**config.mk**
```make
export PLATFORM = asap7
export DESIGN_NAME = exu_sched_flat
export DESIGN_NICKNAME = d
export VERILOG_FILES = /design/src/rtl/exu_sched_if.sv /design/src/rtl/exu_sched.sv /design/src/flat_wrapper.sv
export SDC_FILE = /design/constraint.sdc
export NUM_CORES = 1
export LEC_CHECK = 0
export BUFFER_PORTS_ARGS = -buffer_cell BUFx4_ASAP7_75t_R
export CAP_MARGIN = 30
export CORE_MARGIN = 2
export CORE_UTILIZATION = 51
export CORNER = BC
export CTS_CLUSTER_SIZE = 40
export DETAILED_ROUTE_END_ITERATION = 16
export PLACE_DENSITY = 0.83
export SKIP_LAST_GASP = 1
export SYNTH_ARGS = -nofsm -noshare
export SYNTH_HDL_FRONTEND = slang
export SYNTH_SLANG_ARGS = --single-unit
```
**constraint.sdc**
```tcl
# times in ps, capacitances in fF
create_clock -name clk -period 298 [get_ports clk]
set_input_delay 74.5 -clock clk [delete_from_list [all_inputs] [get_ports clk]]
set_output_delay 74.5 -clock clk [all_outputs]
set_load 5 [all_outputs]
```
**src/rtl/exu_sched_if.sv**
```systemverilog
// Issue and writeback handshakes of the execute-unit scheduler.
// The upstream pipeline is the master and the scheduler is the slave.
interface exu_sched_if #(
  parameter int ALUOP_WIDTH = 5
);
  logic                   issue_valid;
  logic                   issue_ready;
  logic [ALUOP_WIDTH-1:0] issue_op;
  logic                   issue_word;
  logic [63:0]            issue_a;
  logic [63:0]            issue_b;
  logic                   res_valid;
  logic                   res_ready;
  logic [63:0]            res_data;
  logic                   res_timeout;

  modport master (
    output issue_valid, issue_op, issue_word, issue_a, issue_b, res_ready,
    input  issue_ready, res_valid, res_data, res_timeout
  );

  modport slave (
    input  issue_valid, issue_op, issue_word, issue_a, issue_b, res_ready,
    output issue_ready, res_valid, res_data, res_timeout
  );
endinterface

```
**src/rtl/exu_sched.sv**
```systemverilog
// Execute-unit issue sequencer: routes one op to ALU, multiplier or divider,
// waits for completion (with watchdog), and holds the result for writeback.
module exu_sched #(
  parameter int ALUOP_WIDTH = 5,
  parameter int MUL_OP      = 15,
  parameter int DIV_OP_LO   = 16,
  parameter int MAX_WAIT    = 127
) (
  input  logic                   clk,
  input  logic                   rst,
  exu_sched_if.slave             bus,
  input  logic                   flush,
  output logic [63:0]            unit_a,
  output logic [63:0]            unit_b,
  output logic [ALUOP_WIDTH-1:0] unit_op,
  output logic                   unit_word,
  input  logic [63:0]            alu_result,
  output logic                   mul_en,
  input  logic                   mul_ok,
  input  logic [63:0]            mul_result,
  output logic                   div_en,
  output logic                   div_signed,
  input  logic                   div_ok,
  input  logic [63:0]            div_quot,
  input  logic [63:0]            div_rem,
  output logic                   unit_kill,
  output logic                   busy
);
  localparam logic [ALUOP_WIDTH-1:0] OP_MUL  = ALUOP_WIDTH'(MUL_OP);
  localparam logic [ALUOP_WIDTH-1:0] OP_DIVS = ALUOP_WIDTH'(DIV_OP_LO);
  localparam logic [ALUOP_WIDTH-1:0] OP_REMS = ALUOP_WIDTH'(DIV_OP_LO + 2);
  localparam logic [ALUOP_WIDTH-1:0] OP_REMU = ALUOP_WIDTH'(DIV_OP_LO + 3);
  localparam logic [7:0]             WAIT_LIMIT = 8'(MAX_WAIT);

  typedef enum logic [2:0] {
    S_IDLE     = 3'd0,
    S_EXEC_ALU = 3'd1,
    S_WAIT_MUL = 3'd2,
    S_WAIT_DIV = 3'd3,
    S_DONE     = 3'd4
  } state_t;

  state_t                 state_r, state_n;
  logic [63:0]            unit_a_r, unit_b_r, res_data_r, res_data_n;
  logic [ALUOP_WIDTH-1:0] unit_op_r;
  logic                   unit_word_r, div_signed_r;
  logic                   mul_en_r, div_en_r, unit_kill_r, kill_n;
  logic                   res_valid_r, res_timeout_r, timeout_n;
  logic [7:0]             cnt_r, cnt_n;
  logic                   issue_ready_s, accept_s, load_s;
  logic                   issue_is_div_s, issue_is_rem_s, div_zero_s, unit_is_rem_s;
  logic [63:0]            zero_res_s;

  assign issue_ready_s  = (state_r == S_IDLE) && !flush;
  assign accept_s       = bus.issue_valid && issue_ready_s;
  assign issue_is_div_s = (bus.issue_op >= OP_DIVS) && (bus.issue_op <= OP_REMU);
  assign issue_is_rem_s = (bus.issue_op == OP_REMS) || (bus.issue_op == OP_REMU);
  assign unit_is_rem_s  = (unit_op_r == OP_REMS) || (unit_op_r == OP_REMU);
  assign div_zero_s     = bus.issue_word ? (bus.issue_b[31:0] == 32'd0) : (bus.issue_b == 64'd0);
  // x/0 yields all ones; x%0 yields the dividend (sign-extended low word for word ops)
  assign zero_res_s     = !issue_is_rem_s ? {64{1'b1}} :
                          (bus.issue_word ? {{32{bus.issue_a[31]}}, bus.issue_a[31:0]} : bus.issue_a);

  // State register
  always_ff @(posedge clk) begin
    if (rst) begin
      state_r <= S_IDLE;
    end else begin
      state_r <= state_n;
    end
  end

  // Next-state, result selection, watchdog and kill decisions
  always_comb begin
    state_n    = state_r;
    res_data_n = res_data_r;
    timeout_n  = res_timeout_r;
    kill_n     = 1'b0;
    cnt_n      = 8'd0;
    load_s     = 1'b0;
    case (state_r)
      S_IDLE: begin
        if (accept_s) begin
          load_s    = 1'b1;
          timeout_n = 1'b0;
          if (bus.issue_op == OP_MUL) begin
            state_n = S_WAIT_MUL;
          end else if (issue_is_div_s && div_zero_s) begin
            state_n    = S_DONE;
            res_data_n = zero_res_s;
          end else if (issue_is_div_s) begin
            state_n = S_WAIT_DIV;
          end else begin
            state_n = S_EXEC_ALU;
          end
        end else begin
          state_n = S_IDLE;
        end
      end
      S_EXEC_ALU: begin
        if (flush) begin
          state_n = S_IDLE;
        end else begin
          res_data_n = alu_result;
          state_n    = S_DONE;
        end
      end
      S_WAIT_MUL, S_WAIT_DIV: begin
        if (flush) begin
          state_n = S_IDLE;
          kill_n  = 1'b1;
        end else if ((state_r == S_WAIT_MUL) ? mul_ok : div_ok) begin
          state_n    = S_DONE;
          res_data_n = (state_r == S_WAIT_MUL) ? mul_result :
                       (unit_is_rem_s ? div_rem : div_quot);
        end else if (cnt_r == WAIT_LIMIT) begin
          state_n    = S_DONE;
          res_data_n = 64'd0;
          timeout_n  = 1'b1;
          kill_n     = 1'b1;
        end else begin
          cnt_n = cnt_r + 8'd1;
        end
      end
      S_DONE: begin
        if (flush || bus.res_ready) begin
          state_n   = S_IDLE;
          timeout_n = 1'b0;
        end else begin
          state_n = S_DONE;
        end
      end
      default: begin
        state_n = S_IDLE;
      end
    endcase
  end

  // Datapath and output registers
  always_ff @(posedge clk) begin
    if (rst) begin
      unit_a_r      <= 64'd0;
      unit_b_r      <= 64'd0;
      unit_op_r     <= '0;
      unit_word_r   <= 1'b0;
      div_signed_r  <= 1'b0;
      res_data_r    <= 64'd0;
      res_timeout_r <= 1'b0;
      res_valid_r   <= 1'b0;
      mul_en_r      <= 1'b0;
      div_en_r      <= 1'b0;
      unit_kill_r   <= 1'b0;
      cnt_r         <= 8'd0;
    end else begin
      if (load_s) begin
        unit_a_r     <= bus.issue_a;
        unit_b_r     <= bus.issue_b;
        unit_op_r    <= bus.issue_op;
        unit_word_r  <= bus.issue_word;
        div_signed_r <= (bus.issue_op == OP_DIVS) || (bus.issue_op == OP_REMS);
      end
      res_data_r    <= res_data_n;
      res_timeout_r <= timeout_n;
      res_valid_r   <= (state_n == S_DONE);
      mul_en_r      <= (state_n == S_WAIT_MUL);
      div_en_r      <= (state_n == S_WAIT_DIV);
      unit_kill_r   <= kill_n;
      cnt_r         <= cnt_n;
    end
  end

  assign bus.issue_ready = issue_ready_s;
  assign bus.res_valid   = res_valid_r;
  assign bus.res_data    = res_data_r;
  assign bus.res_timeout = res_timeout_r;
  assign unit_a          = unit_a_r;
  assign unit_b          = unit_b_r;
  assign unit_op         = unit_op_r;
  assign unit_word       = unit_word_r;
  assign div_signed      = div_signed_r;
  assign mul_en          = mul_en_r;
  assign div_en          = div_en_r;
  assign unit_kill       = unit_kill_r;
  assign busy            = (state_r != S_IDLE);
endmodule
```
**src/flat_wrapper.sv**
```systemverilog
// flat-port wrapper written by rule: the top's interface ports become plain ports
module exu_sched_flat 
#(
  parameter int ALUOP_WIDTH = 5,
  parameter int MUL_OP      = 15,
  parameter int DIV_OP_LO   = 16,
  parameter int MAX_WAIT    = 127
)
  (clk, rst, flush, unit_a, unit_b, unit_op, unit_word, alu_result, mul_en, mul_ok, mul_result, div_en, div_signed, div_ok, div_quot, div_rem, unit_kill, busy, bus_issue_valid, bus_issue_op, bus_issue_word, bus_issue_a, bus_issue_b, bus_res_ready, bus_issue_ready, bus_res_valid, bus_res_data, bus_res_timeout);
  exu_sched_if #(.ALUOP_WIDTH(ALUOP_WIDTH)) bus_i ();
  input  logic clk;
  input  logic rst;
  input  logic flush;
  output logic [63:0] unit_a;
  output logic [63:0] unit_b;
  output logic [ALUOP_WIDTH-1:0] unit_op;
  output logic unit_word;
  input  logic [63:0] alu_result;
  output logic mul_en;
  input  logic mul_ok;
  input  logic [63:0] mul_result;
  output logic div_en;
  output logic div_signed;
  input  logic div_ok;
  input  logic [63:0] div_quot;
  input  logic [63:0] div_rem;
  output logic unit_kill;
  output logic busy;
  input wire logic [$bits(bus_i.issue_valid)-1:0] bus_issue_valid;
  input wire logic [$bits(bus_i.issue_op)-1:0] bus_issue_op;
  input wire logic [$bits(bus_i.issue_word)-1:0] bus_issue_word;
  input wire logic [$bits(bus_i.issue_a)-1:0] bus_issue_a;
  input wire logic [$bits(bus_i.issue_b)-1:0] bus_issue_b;
  input wire logic [$bits(bus_i.res_ready)-1:0] bus_res_ready;
  output wire logic [$bits(bus_i.issue_ready)-1:0] bus_issue_ready;
  output wire logic [$bits(bus_i.res_valid)-1:0] bus_res_valid;
  output wire logic [$bits(bus_i.res_data)-1:0] bus_res_data;
  output wire logic [$bits(bus_i.res_timeout)-1:0] bus_res_timeout;
  assign bus_i.issue_valid = bus_issue_valid;
  assign bus_i.issue_op = bus_issue_op;
  assign bus_i.issue_word = bus_issue_word;
  assign bus_i.issue_a = bus_issue_a;
  assign bus_i.issue_b = bus_issue_b;
  assign bus_i.res_ready = bus_res_ready;
  assign bus_issue_ready = bus_i.issue_ready;
  assign bus_res_valid = bus_i.res_valid;
  assign bus_res_data = bus_i.res_data;
  assign bus_res_timeout = bus_i.res_timeout;
  exu_sched #(.ALUOP_WIDTH(ALUOP_WIDTH), .MUL_OP(MUL_OP), .DIV_OP_LO(DIV_OP_LO), .MAX_WAIT(MAX_WAIT)) u_core (.clk(clk), .rst(rst), .bus(bus_i), .flush(flush), .unit_a(unit_a), .unit_b(unit_b), .unit_op(unit_op), .unit_word(unit_word), .alu_result(alu_result), .mul_en(mul_en), .mul_ok(mul_ok), .mul_result(mul_result), .div_en(div_en), .div_signed(div_signed), .div_ok(div_ok), .div_quot(div_quot), .div_rem(div_rem), .unit_kill(unit_kill), .busy(busy));
endmodule
```
==> flow_summary_export.csv, run 1 <==
group,metric,value,unit
outcome,status,"finished, final reports clean",
floorplanning,die_area,537.7,sq um
clock_tree,cts.path.max_buffers,3,
timing,tightest_slew,163.0,ps
timing,whs,24.94,ps
power_and_ir_drop,p_sw,0.0008238,W
setup_path,critPathMaxFanout,32,
placed_design,gp_congestion,0.6411,
clock_tree,cts_inserted_buffers,26,
cells_and_area,n_fill_cell,1925,
power_and_ir_drop,swShare,27.65,%
synth,ys_warn_count,1,
grt,grt_pass1_vias,16805,
floorplanning,start_util,51.98,%
detailed_routing,totalWireLength,7.223,mm
power_and_ir_drop,ir_drop,4.094,mV
cells_and_area,drive_above_1_share,56.75,%
timing,fmax,3467,MHz
synth,yosysUniqueCellTypes,34,
detailed_routing,vias,18463,
grt,gr-total-overflow,0,
power_and_ir_drop,pwr_density_cell,11770,nW/um^2
clock_tree,cts.sinks,214,
synth,synth_nets,1979,
power_and_ir_drop,clkPwrFrac,32.0,%
clock_tree,cts_root_buffer,"BUFx4",
clock_tree,postCtsSetupBuffers,0,
setup_path,r2r_setup_slack,19,ps
synth,netlist_area,187.8,sq um
cells_and_area,n_antenna_cell,0,
cells_and_area,syn_to_final_growth,34.80,%
clock_tree,cts_hold_buf,0,
placed_design,portBuffers,602,
power_and_ir_drop,p_leak,175.8,nW
timing,worst_clock_skew,6.171,ps
floorplanning,die_h,23.19,um
clock_tree,clk_pin_slew,13,ps
synth,netlist_instances,1582,
placed_design,place.detailed.hpwl,5.651,mm
setup_path,crit_type,"reg2out",
detailed_routing,ant_nets,0,
min_path,hold_class,"in2reg",
power_and_ir_drop,internal_power,0.002156,W
synth,yosysSeqAreaShare,33.23,%
grt,grt.total_usage,15.32,%
floorplanning,core-area,361.3,sq um
cells_and_area,fin_util,70.07,%
synth,ys_ff_latch,214,
run,drv_cap,0,
detailed_routing,wl_per_cell,3.199,um
detailed_routing,via_per_inst,8.177,
grt,grt_pass1_wl,10.30,mm
detailed_routing,drc_errors,0,
timing,slew_headroom,49.05,%
floorplanning,io_pins,603,
setup_path,end_kind,"output pin",
timing,post-route-period-util,96.80,%
timing,worst_slack,9.524,ps
power_and_ir_drop,comb_power_share,28.4,%
detailed_routing,dr.pass1.iters,4,
placed_design,place_ws,-10.62,ps
clock_tree,clock_latency,74,ps
synth,synthArstFlopShare,0,%
cells_and_area,nNetsFinal,2496,
clock_tree,cts_tree,"built",
setup_path,setup.worst_path.start_class,"flop",
timing,hold_viol,0,
floorplanning,die_w,23.19,um
synth,synth_flop_cell,"DFFHQNx1",
synth,syn_area_per_cell,0.1187,sq um
power_and_ir_drop,seqPwrFrac,39.6,%
timing,setup_viol,0,
clock_tree,cts_htree_levels,1,
timing,rsz0062_at_grt,"false",
detailed_routing,drtIter0Drc,599,
grt,grt_max_degree,104,
timing,period_needed,288.5,ps
floorplanning,fp-row-count,70,
setup_path,critPathRequiredTime,224,ps
setup_path,cp.arrival,214,ps
timing,slew_viol_final,0,
power_and_ir_drop,total_power,0.002980,W
-- synthesized netlist by cell type, types with 19 or more instances --
master    number  area share, %
DFFHQNx1     214             33
AOI211x1      32            3.0
BUFx2        145            5.6
AO21x2        30            1.6
AO32x1        32            2.0
AO221x1       35            2.7
INVx1        244            5.7
OR3x1         70            3.3
NOR2x1        19           0.89
OA21x2        34            1.8
AO21x1       108            5.0
AND2x2        31            1.4
NAND2x1       56            2.6
OA211x2      265             16
OR2x2        133            6.2
AND5x1        33            2.0
-- flip-flops by register name, indices dropped and copies added, names as in the netlist, 2 cells and up --
signal / flops
u_core.bus.res_data: 64
u_core.state_r: 2
u_core.cnt_r: 8
u_core.unit_b: 64
u_core.unit_a: 64
u_core.unit_op: 5
-- power by group through the flow --
stage / Combinational (W) / Sequential, W / Clock [W]
floorplan: 0.000489 / 0.00121 / 0
global placement: 0.000833 / 0.00121 / 0
detailed placement: 0.000838 / 0.00121 / 0
CTS: 0.000841 / 0.00118 / 0.000955
global route: 0.000869 / 0.00118 / 0.000995
finish: 0.000845 / 0.00118 / 0.000953
-- routing by layer --
metal | vias to the layer above | global-route usage [%] | wire [um]
M5 | 0 | 6.116 | 528
M6 | 0 | 0 | 0
M4 | 380 | 9.211 | 1277
M1 | 6653 | - | -
M3 | 1909 | 28.74 | 3124
M2 | 9521 | 31.41 | 2292
M7 | - | 0 | 0
-- logic make-up (layout without fill, tap and decap cells) --
| kind of cell | after synthesis | count (layout) | share of synthesized area [%] |
|---|---|---|---|
| compound gates | 576 | 576 | 35.26 |
| simple gates | 383 | 383 | 18.73 |
| flops | 214 | 214 | 33.23 |
| xor+xnor | 2 | 2 | 0.1708 |
| buf+inv | 407 | 943 | 12.62 |
-- layout make-up --
| type | instances | area (sq um) | area share (%) |
|---|---|---|---|
| clock buffers | 46 | 6.605 | 2.609 |
| multi-input cells | 961 | 102.0 | 40.28 |
| well taps | 140 | 4.082 | 1.613 |
| repair buffers | 650 | 67.16 | 26.53 |
| flip-flops and latches | 214 | 62.43 | 24.66 |
| clock inverters | 1 | 0.1166 | 0.04607 |
| inverters | 246 | 10.80 | 4.268 |
-- metrics by stage --
step / instance area, sq um / TNS, ps / instances
6_report: 253.2 / 0 / 2258
5_1_grt: 253.2 / 0 / 2258
4_1_cts: 253.1 / 0 / 2258
3_5_place_dp: 246.4 / -302.1 / 2211
3_3_place_gp: 246.4 / -180.9 / 2211
2_1_floorplan: 187.8 / 0 / 1582
-- worst max-delay path, cell delays in order (launching register included) --
cell	delay [ps]
DFFHQNx1	38
INVx1	19
BUFx3	32
BUFx4	36
-- what timing repair did --
item                       CTS  global route
resized for setup            1             1
hold endpoints to repair     0             0
pin swaps                    0             0
setup endpoints to repair    1             1
-- cells in the final DEF, fill, tap and decap left out, types with 30 or more instances in the layout --
cell type and count:
BUFx4 605, OA211x2 265, INVx1 243, DFFHQNx1 212, OR2x2 133, AO21x1 108, OR3x1 70, NAND2x1 54
AO221x1 35, OA21x2 34, AND5x1 33, AO32x1 32, AOI211x1 32, AND2x2 31, AO21x2 30
-- worst paths after layout --
| check | end | cells past startpoint | start |
|---|---|---|---|
| setup / recovery | unit_op[1] | 3 | u_core.unit_op[1] |
| hold / removal | u_core.unit_b[8] | 2 | bus_issue_b[8] |
| setup reg to reg | u_core.bus.res_data[56] | 6 | u_core.state_r[0] |
| hold reg to reg | u_core.cnt_r[7] | 2 | u_core.cnt_r[7] |
(Power assumes the default switching activity.)
==> run 2, diff against run 1 <==
==> constraint.sdc (replaced) <==
# times in ps, capacitances in fF
create_clock -name clk -period 298 [get_ports clk]
set_input_delay 59.6 -clock clk [delete_from_list [all_inputs] [get_ports clk]]
set_output_delay 59.6 -clock clk [all_outputs]
set_load 5 [all_outputs]
==> run 2 against run 1 <==
  * Global-route usage decreased by 0.065 points
  * Worst setup slack better by 6.2 ps
  * Critical path depth is the same
  * Worst hold slack got worse by 13 ps
  * Clock skew decreased by 1.4 ps
  * Largest power group unchanged
  * Sequential share of layout area is essentially flat
  * Register-to-register slack improved by 11 ps
  * Non-clock buffer count is 2 lower
  * Maximum frequency is 2.2% higher
  * Die area unchanged
  * Largest cell class unchanged
  * Power up 0.38%
  * Count of clock-buffer cells in the layout unchanged
==> flow_summary_export.csv, run 2 (synthesis results as in run 1) <==
group,metric,value,unit
detailed_routing,wl_per_cell,3.180,um
setup_path,cp_slowest_cell,"DFFHQNx1",
setup_path,r2r-start,"u_core.cnt_r[0]",
setup_path,endpoint,"bus_issue_ready",
timing,tightest_slew,152.5,ps
detailed_routing,drc_errors,0,
floorplanning,die_area,537.7,sq um
clock_tree,cts_tree,"built",
setup_path,path_depth,3,
placed_design,portBuffers,602,
clock_tree,cts.path.max_buffers,3,
cells_and_area,n_antenna_cell,0,
cells_and_area,nNetsFinal,2494,
clock_tree,clk_pin_slew,12,ps
setup_path,reg2reg_depth,7,
setup_path,r2r-end,"u_core.bus.res_data[51]",
clock_tree,cts_inserted_buffers,26,
clock_tree,cts_resized,0,
detailed_routing,via_per_inst,8.098,
detailed_routing,ant_nets,0,
setup_path,end_kind,"output pin",
timing,tns,0,ps
clock_tree,cts_htree_levels,1,
setup_path,crit_type,"reg2out",
cells_and_area,mostFrequentLayoutCell,"BUFx4",
setup_path,slowest_delay,63,ps
grt,grt_pass1_vias,16500,
power_and_ir_drop,p_leak,175.5,nW
grt,grt.total_usage,15.26,%
cells_and_area,fin_cells,2256,
floorplanning,die_h,23.19,um
timing,slew_headroom,52.35,%
timing,worst_clock_skew,4.748,ps
clock_tree,cts_hold_buf,0,
floorplanning,fp-row-count,70,
detailed_routing,totalWireLength,7.175,mm
setup_path,r2r_setup_slack,30,ps
timing,hold_viol,0,
timing,fmax,3542,MHz
power_and_ir_drop,ir_drop,4.249,mV
power_and_ir_drop,pwr_density_cell,11830,nW/um^2
detailed_routing,vias,18269,
floorplanning,die_w,23.19,um
timing,period_needed,282.3,ps
timing,rsz0062_at_grt,"false",
clock_tree,cts.sinks,214,
setup_path,critPathRequiredTime,238,ps
grt,grt_max_degree,97,
setup_path,critPathMaxFanout,11,
grt,gr-total-overflow,0,
placed_design,place.detailed.hpwl,5.627,mm
cells_and_area,drive_above_1_share,56.62,%
setup_path,cp_top_family,"flip-flops",
run,drv_cap,0,
setup_path,startpoint,"u_core.state_r[0]",
outcome,status,"finished, final reports clean",
floorplanning,core-area,361.3,sq um
detailed_routing,drtIter0Drc,646,
detailed_routing,dr.pass1.iters,6,
timing,post-route-period-util,94.73,%
cells_and_area,layout_common_cells,"BUFx4 (605), OA211x2 (265), INVx1 (243), DFFHQNx1 (214), OR2x2 (133)",
clock_tree,cts_root_buffer,"BUFx4",
cells_and_area,syn_to_final_growth,34.65,%
min_path,hold_class,"in2reg",
setup_path,setup.worst_path.start_class,"flop",
setup_path,cp.arrival,223,ps
grt,grt_pass1_wl,10.23,mm
placed_design,gp_congestion,0.6469,
clock_tree,postCtsSetupBuffers,0,
timing,slew_viol_final,0,
floorplanning,io_pins,603,
setup_path,worstPathCellList,"AND3x1 -> AND2x2 -> BUFx4",
floorplanning,start_util,51.98,%
setup_path,cp_num_buf_inv,1,
clock_tree,clock_latency,73,ps
placed_design,placed_cells,2209,
timing,setup_viol,0,
-- run 2: changes by cell type in the layout (fill, tap and decap cells not counted), sizes merged --
cell	delta
BUF	-2
-- run 2: worst min-delay path by stage --
stage               startpoint                 to  slack [ps]  cells after the start
6_report       bus_issue_b[36]  u_core.unit_b[36]          12                      2
5_1_grt         bus_issue_b[8]   u_core.unit_b[8]           7                      2
4_1_cts         bus_issue_b[5]   u_core.unit_b[5]           9                      2
3_5_place_dp   u_core.cnt_r[7]    u_core.cnt_r[7]          46                      2
3_3_place_gp   u_core.cnt_r[7]    u_core.cnt_r[7]          47                      2
2_1_floorplan  u_core.cnt_r[7]    u_core.cnt_r[7]          44                      2
-- run 2: through the flow --
stage	worst slack [ps]	total power (W)	instance area (sq um)	hold WS [ps]	util (%)
final	15.71	0.002991	252.9	12.42	69.99
after global routing	6.830	0.003059	252.9	6.928	69.99
after CTS	14.55	0.002992	252.9	9.084	69.99
after detailed placement	6.414	0.002049	246.0	46.44	68.09
after global placement	7.622	0.002044	246.0	46.57	68.09
after floorplan	48.15	0.001701	187.8	44.35	-
-- run 2: power breakdown --
group          internal, W  total (W)  switching, W
clock network     0.000562   0.000969      0.000407
registers          0.00116    0.00118     0.0000197
logic             0.000450   0.000841      0.000391
-- run 2: cell type report --
class	instances	area (sq um)
Fill cell	1888	108.4
Inverter	246	10.80
Tap cell	140	4.082
Clock inverter	1	0.07290
Multi-Input combinational cell	961	102.0
Timing Repair Buffer	648	66.75
Sequential cell	214	62.40
Clock buffer	46	6.809
-- run 2: per-layer routing --
layer	vias to the layer above	GRT usage, %	wire length [um]
M7	-	0.09458	5
M5	8	6.324	552
M1	6649	-	-
M4	407	9.535	1265
M2	9335	31.02	2267
M6	2	0	3
M3	1868	28.33	3081
==> run 3, diff against run 2 <==
Settings changed: RECOVER_POWER set to 50.
==> run 3 against run 2 <==
  * Clock power hardly changed
  * Sequential power hardly changed
  * Maximum frequency increased by 0.75%
==> flow_summary_export.csv, run 3 (synthesis results as in run 1) <==
group,metric,value,unit
cells_and_area,drive_above_1_share,56.57,%
clock_tree,cts_resized,0,
clock_tree,cts_hold_buf,0,
grt,grt_pass1_wl,10.23,mm
floorplanning,start_util,51.98,%
clock_tree,cts.sinks,214,
min_path,hold_class,"in2reg",
placed_design,gp_congestion,0.6469,
placed_design,place_area,246.0,sq um
setup_path,critPathMaxFanout,35,
power_and_ir_drop,swShare,27.35,%
cells_and_area,fin_util,69.96,%
timing,tightest_slew,149.5,ps
power_and_ir_drop,p_sw,0.0008182,W
power_and_ir_drop,clkPwrFrac,32.4,%
detailed_routing,totalWireLength,7.188,mm
clock_tree,postCtsSetupBuffers,0,
setup_path,r2r_setup_slack,18,ps
timing,setup_viol,0,
power_and_ir_drop,total_power,0.002991,W
cells_and_area,layout_common_cells,"BUFx4 (605), OA211x2 (265), INVx1 (244), DFFHQNx1 (214), OR2x2 (133)",
detailed_routing,wl_per_cell,3.186,um
floorplanning,die_h,23.19,um
cells_and_area,syn_to_final_growth,34.58,%
grt,grt_max_degree,97,
power_and_ir_drop,comb_power_share,28.1,%
timing,tns,0,ps
power_and_ir_drop,seqPwrFrac,39.5,%
timing,fmax,3569,MHz
grt,grt_pass1_vias,16500,
floorplanning,die_w,23.19,um
floorplanning,io_pins,603,
timing,period_needed,280.2,ps
power_and_ir_drop,ir_drop,4.249,mV
setup_path,setup.worst_path.start_class,"flop",
grt,grt.total_usage,15.26,%
power_and_ir_drop,p_leak,175.3,nW
floorplanning,die_area,537.7,sq um
detailed_routing,ant_nets,0,
cells_and_area,n_antenna_cell,0,
detailed_routing,vias,18268,
run,drv_cap,0,
cells_and_area,mostFrequentLayoutCell,"BUFx4",
clock_tree,cts_inserted_buffers,26,
detailed_routing,via_per_inst,8.098,
timing,whs,12.42,ps
timing,rsz0062_at_grt,"false",
timing,slew_viol_final,0,
floorplanning,core-area,361.3,sq um
cells_and_area,fin_area,252.7,sq um
setup_path,cp.arrival,342,ps
power_and_ir_drop,internal_power,0.002173,W
timing,slew_headroom,53.27,%
setup_path,end_kind,"flop",
clock_tree,cts_htree_levels,1,
clock_tree,clock_latency,73,ps
clock_tree,cts.path.max_buffers,3,
clock_tree,cts_root_buffer,"BUFx4",
detailed_routing,drtIter0Drc,583,
timing,hold_viol,0,
grt,gr-total-overflow,0,
clock_tree,clk_pin_slew,13,ps
timing,worst_clock_skew,5.642,ps
setup_path,crit_type,"reg2reg",
placed_design,place.detailed.hpwl,5.627,mm
cells_and_area,nNetsFinal,2494,
outcome,status,"finished, final reports clean",
floorplanning,fp-row-count,70,
setup_path,critPathRequiredTime,360,ps
clock_tree,cts_tree,"built",
placed_design,portBuffers,602,
power_and_ir_drop,pwr_density_cell,11840,nW/um^2
detailed_routing,dr.pass1.iters,4,
detailed_routing,drc_errors,0,
timing,post-route-period-util,94.02,%
[run 3: power by group through the flow]
stage	combinational, W	sequential [W]	clock (W)
2_1_floorplan	0.000489	0.00121	0
3_3_place_gp	0.000831	0.00121	0
3_5_place_dp	0.000835	0.00121	0
4_1_cts	0.000838	0.00118	0.000972
5_1_grt	0.000866	0.00118	0.00101
6_report	0.000841	0.00118	0.000970
[run 3: path summary, 6_finish.rpt]
path | from | depth (start not counted) | endpoint
max | u_core.bus.res_valid | 6 | u_core.bus.res_data[9]
min | bus_issue_b[7] | 2 | u_core.unit_b[7]
max reg2reg | u_core.bus.res_valid | 6 | u_core.bus.res_data[9]
min reg2reg | u_core.cnt_r[7] | 2 | u_core.cnt_r[7]
[run 3: worst max-delay path: stages, from the launching register on]
cell	delay [ps]
DFFHQNx1	55
BUFx2	46
NAND2x2	59
BUFx6f	28
AO21x1	21
OA211x2	21
AO21x2	15
[run 3: layer usage]
layer  part of all wire, %  track usage [%]  vias up  wire (um)
M7                   0.070          0.09458        -          5
M6                       0                0        2          0
M5                     7.8            6.324        4        560
M4                      17            9.535      423       1244
M3                      43            28.33     1812       3082
M2                      32            31.02     9378       2295
M1                       -                -     6649          -
[run 3: final cells by class]
class / instances / area (sq um)
inverters: 246 / 10.79
fillers: 1893 / 108.5
clock buffers: 46 / 6.809
flip-flops and latches: 214 / 62.40
well taps: 140 / 4.082
clock inverters: 1 / 0.07290
multi-input cells: 961 / 102.0
repair buffers: 648 / 66.63
[run 3: stage by stage]
step / setup slack [ps] / instances
floorplan: 48.15 / 1582
global placement: 7.622 / 2209
detailed placement: 6.414 / 2209
CTS: 14.55 / 2256
global route: 8.967 / 2256
finish: 17.81 / 2256
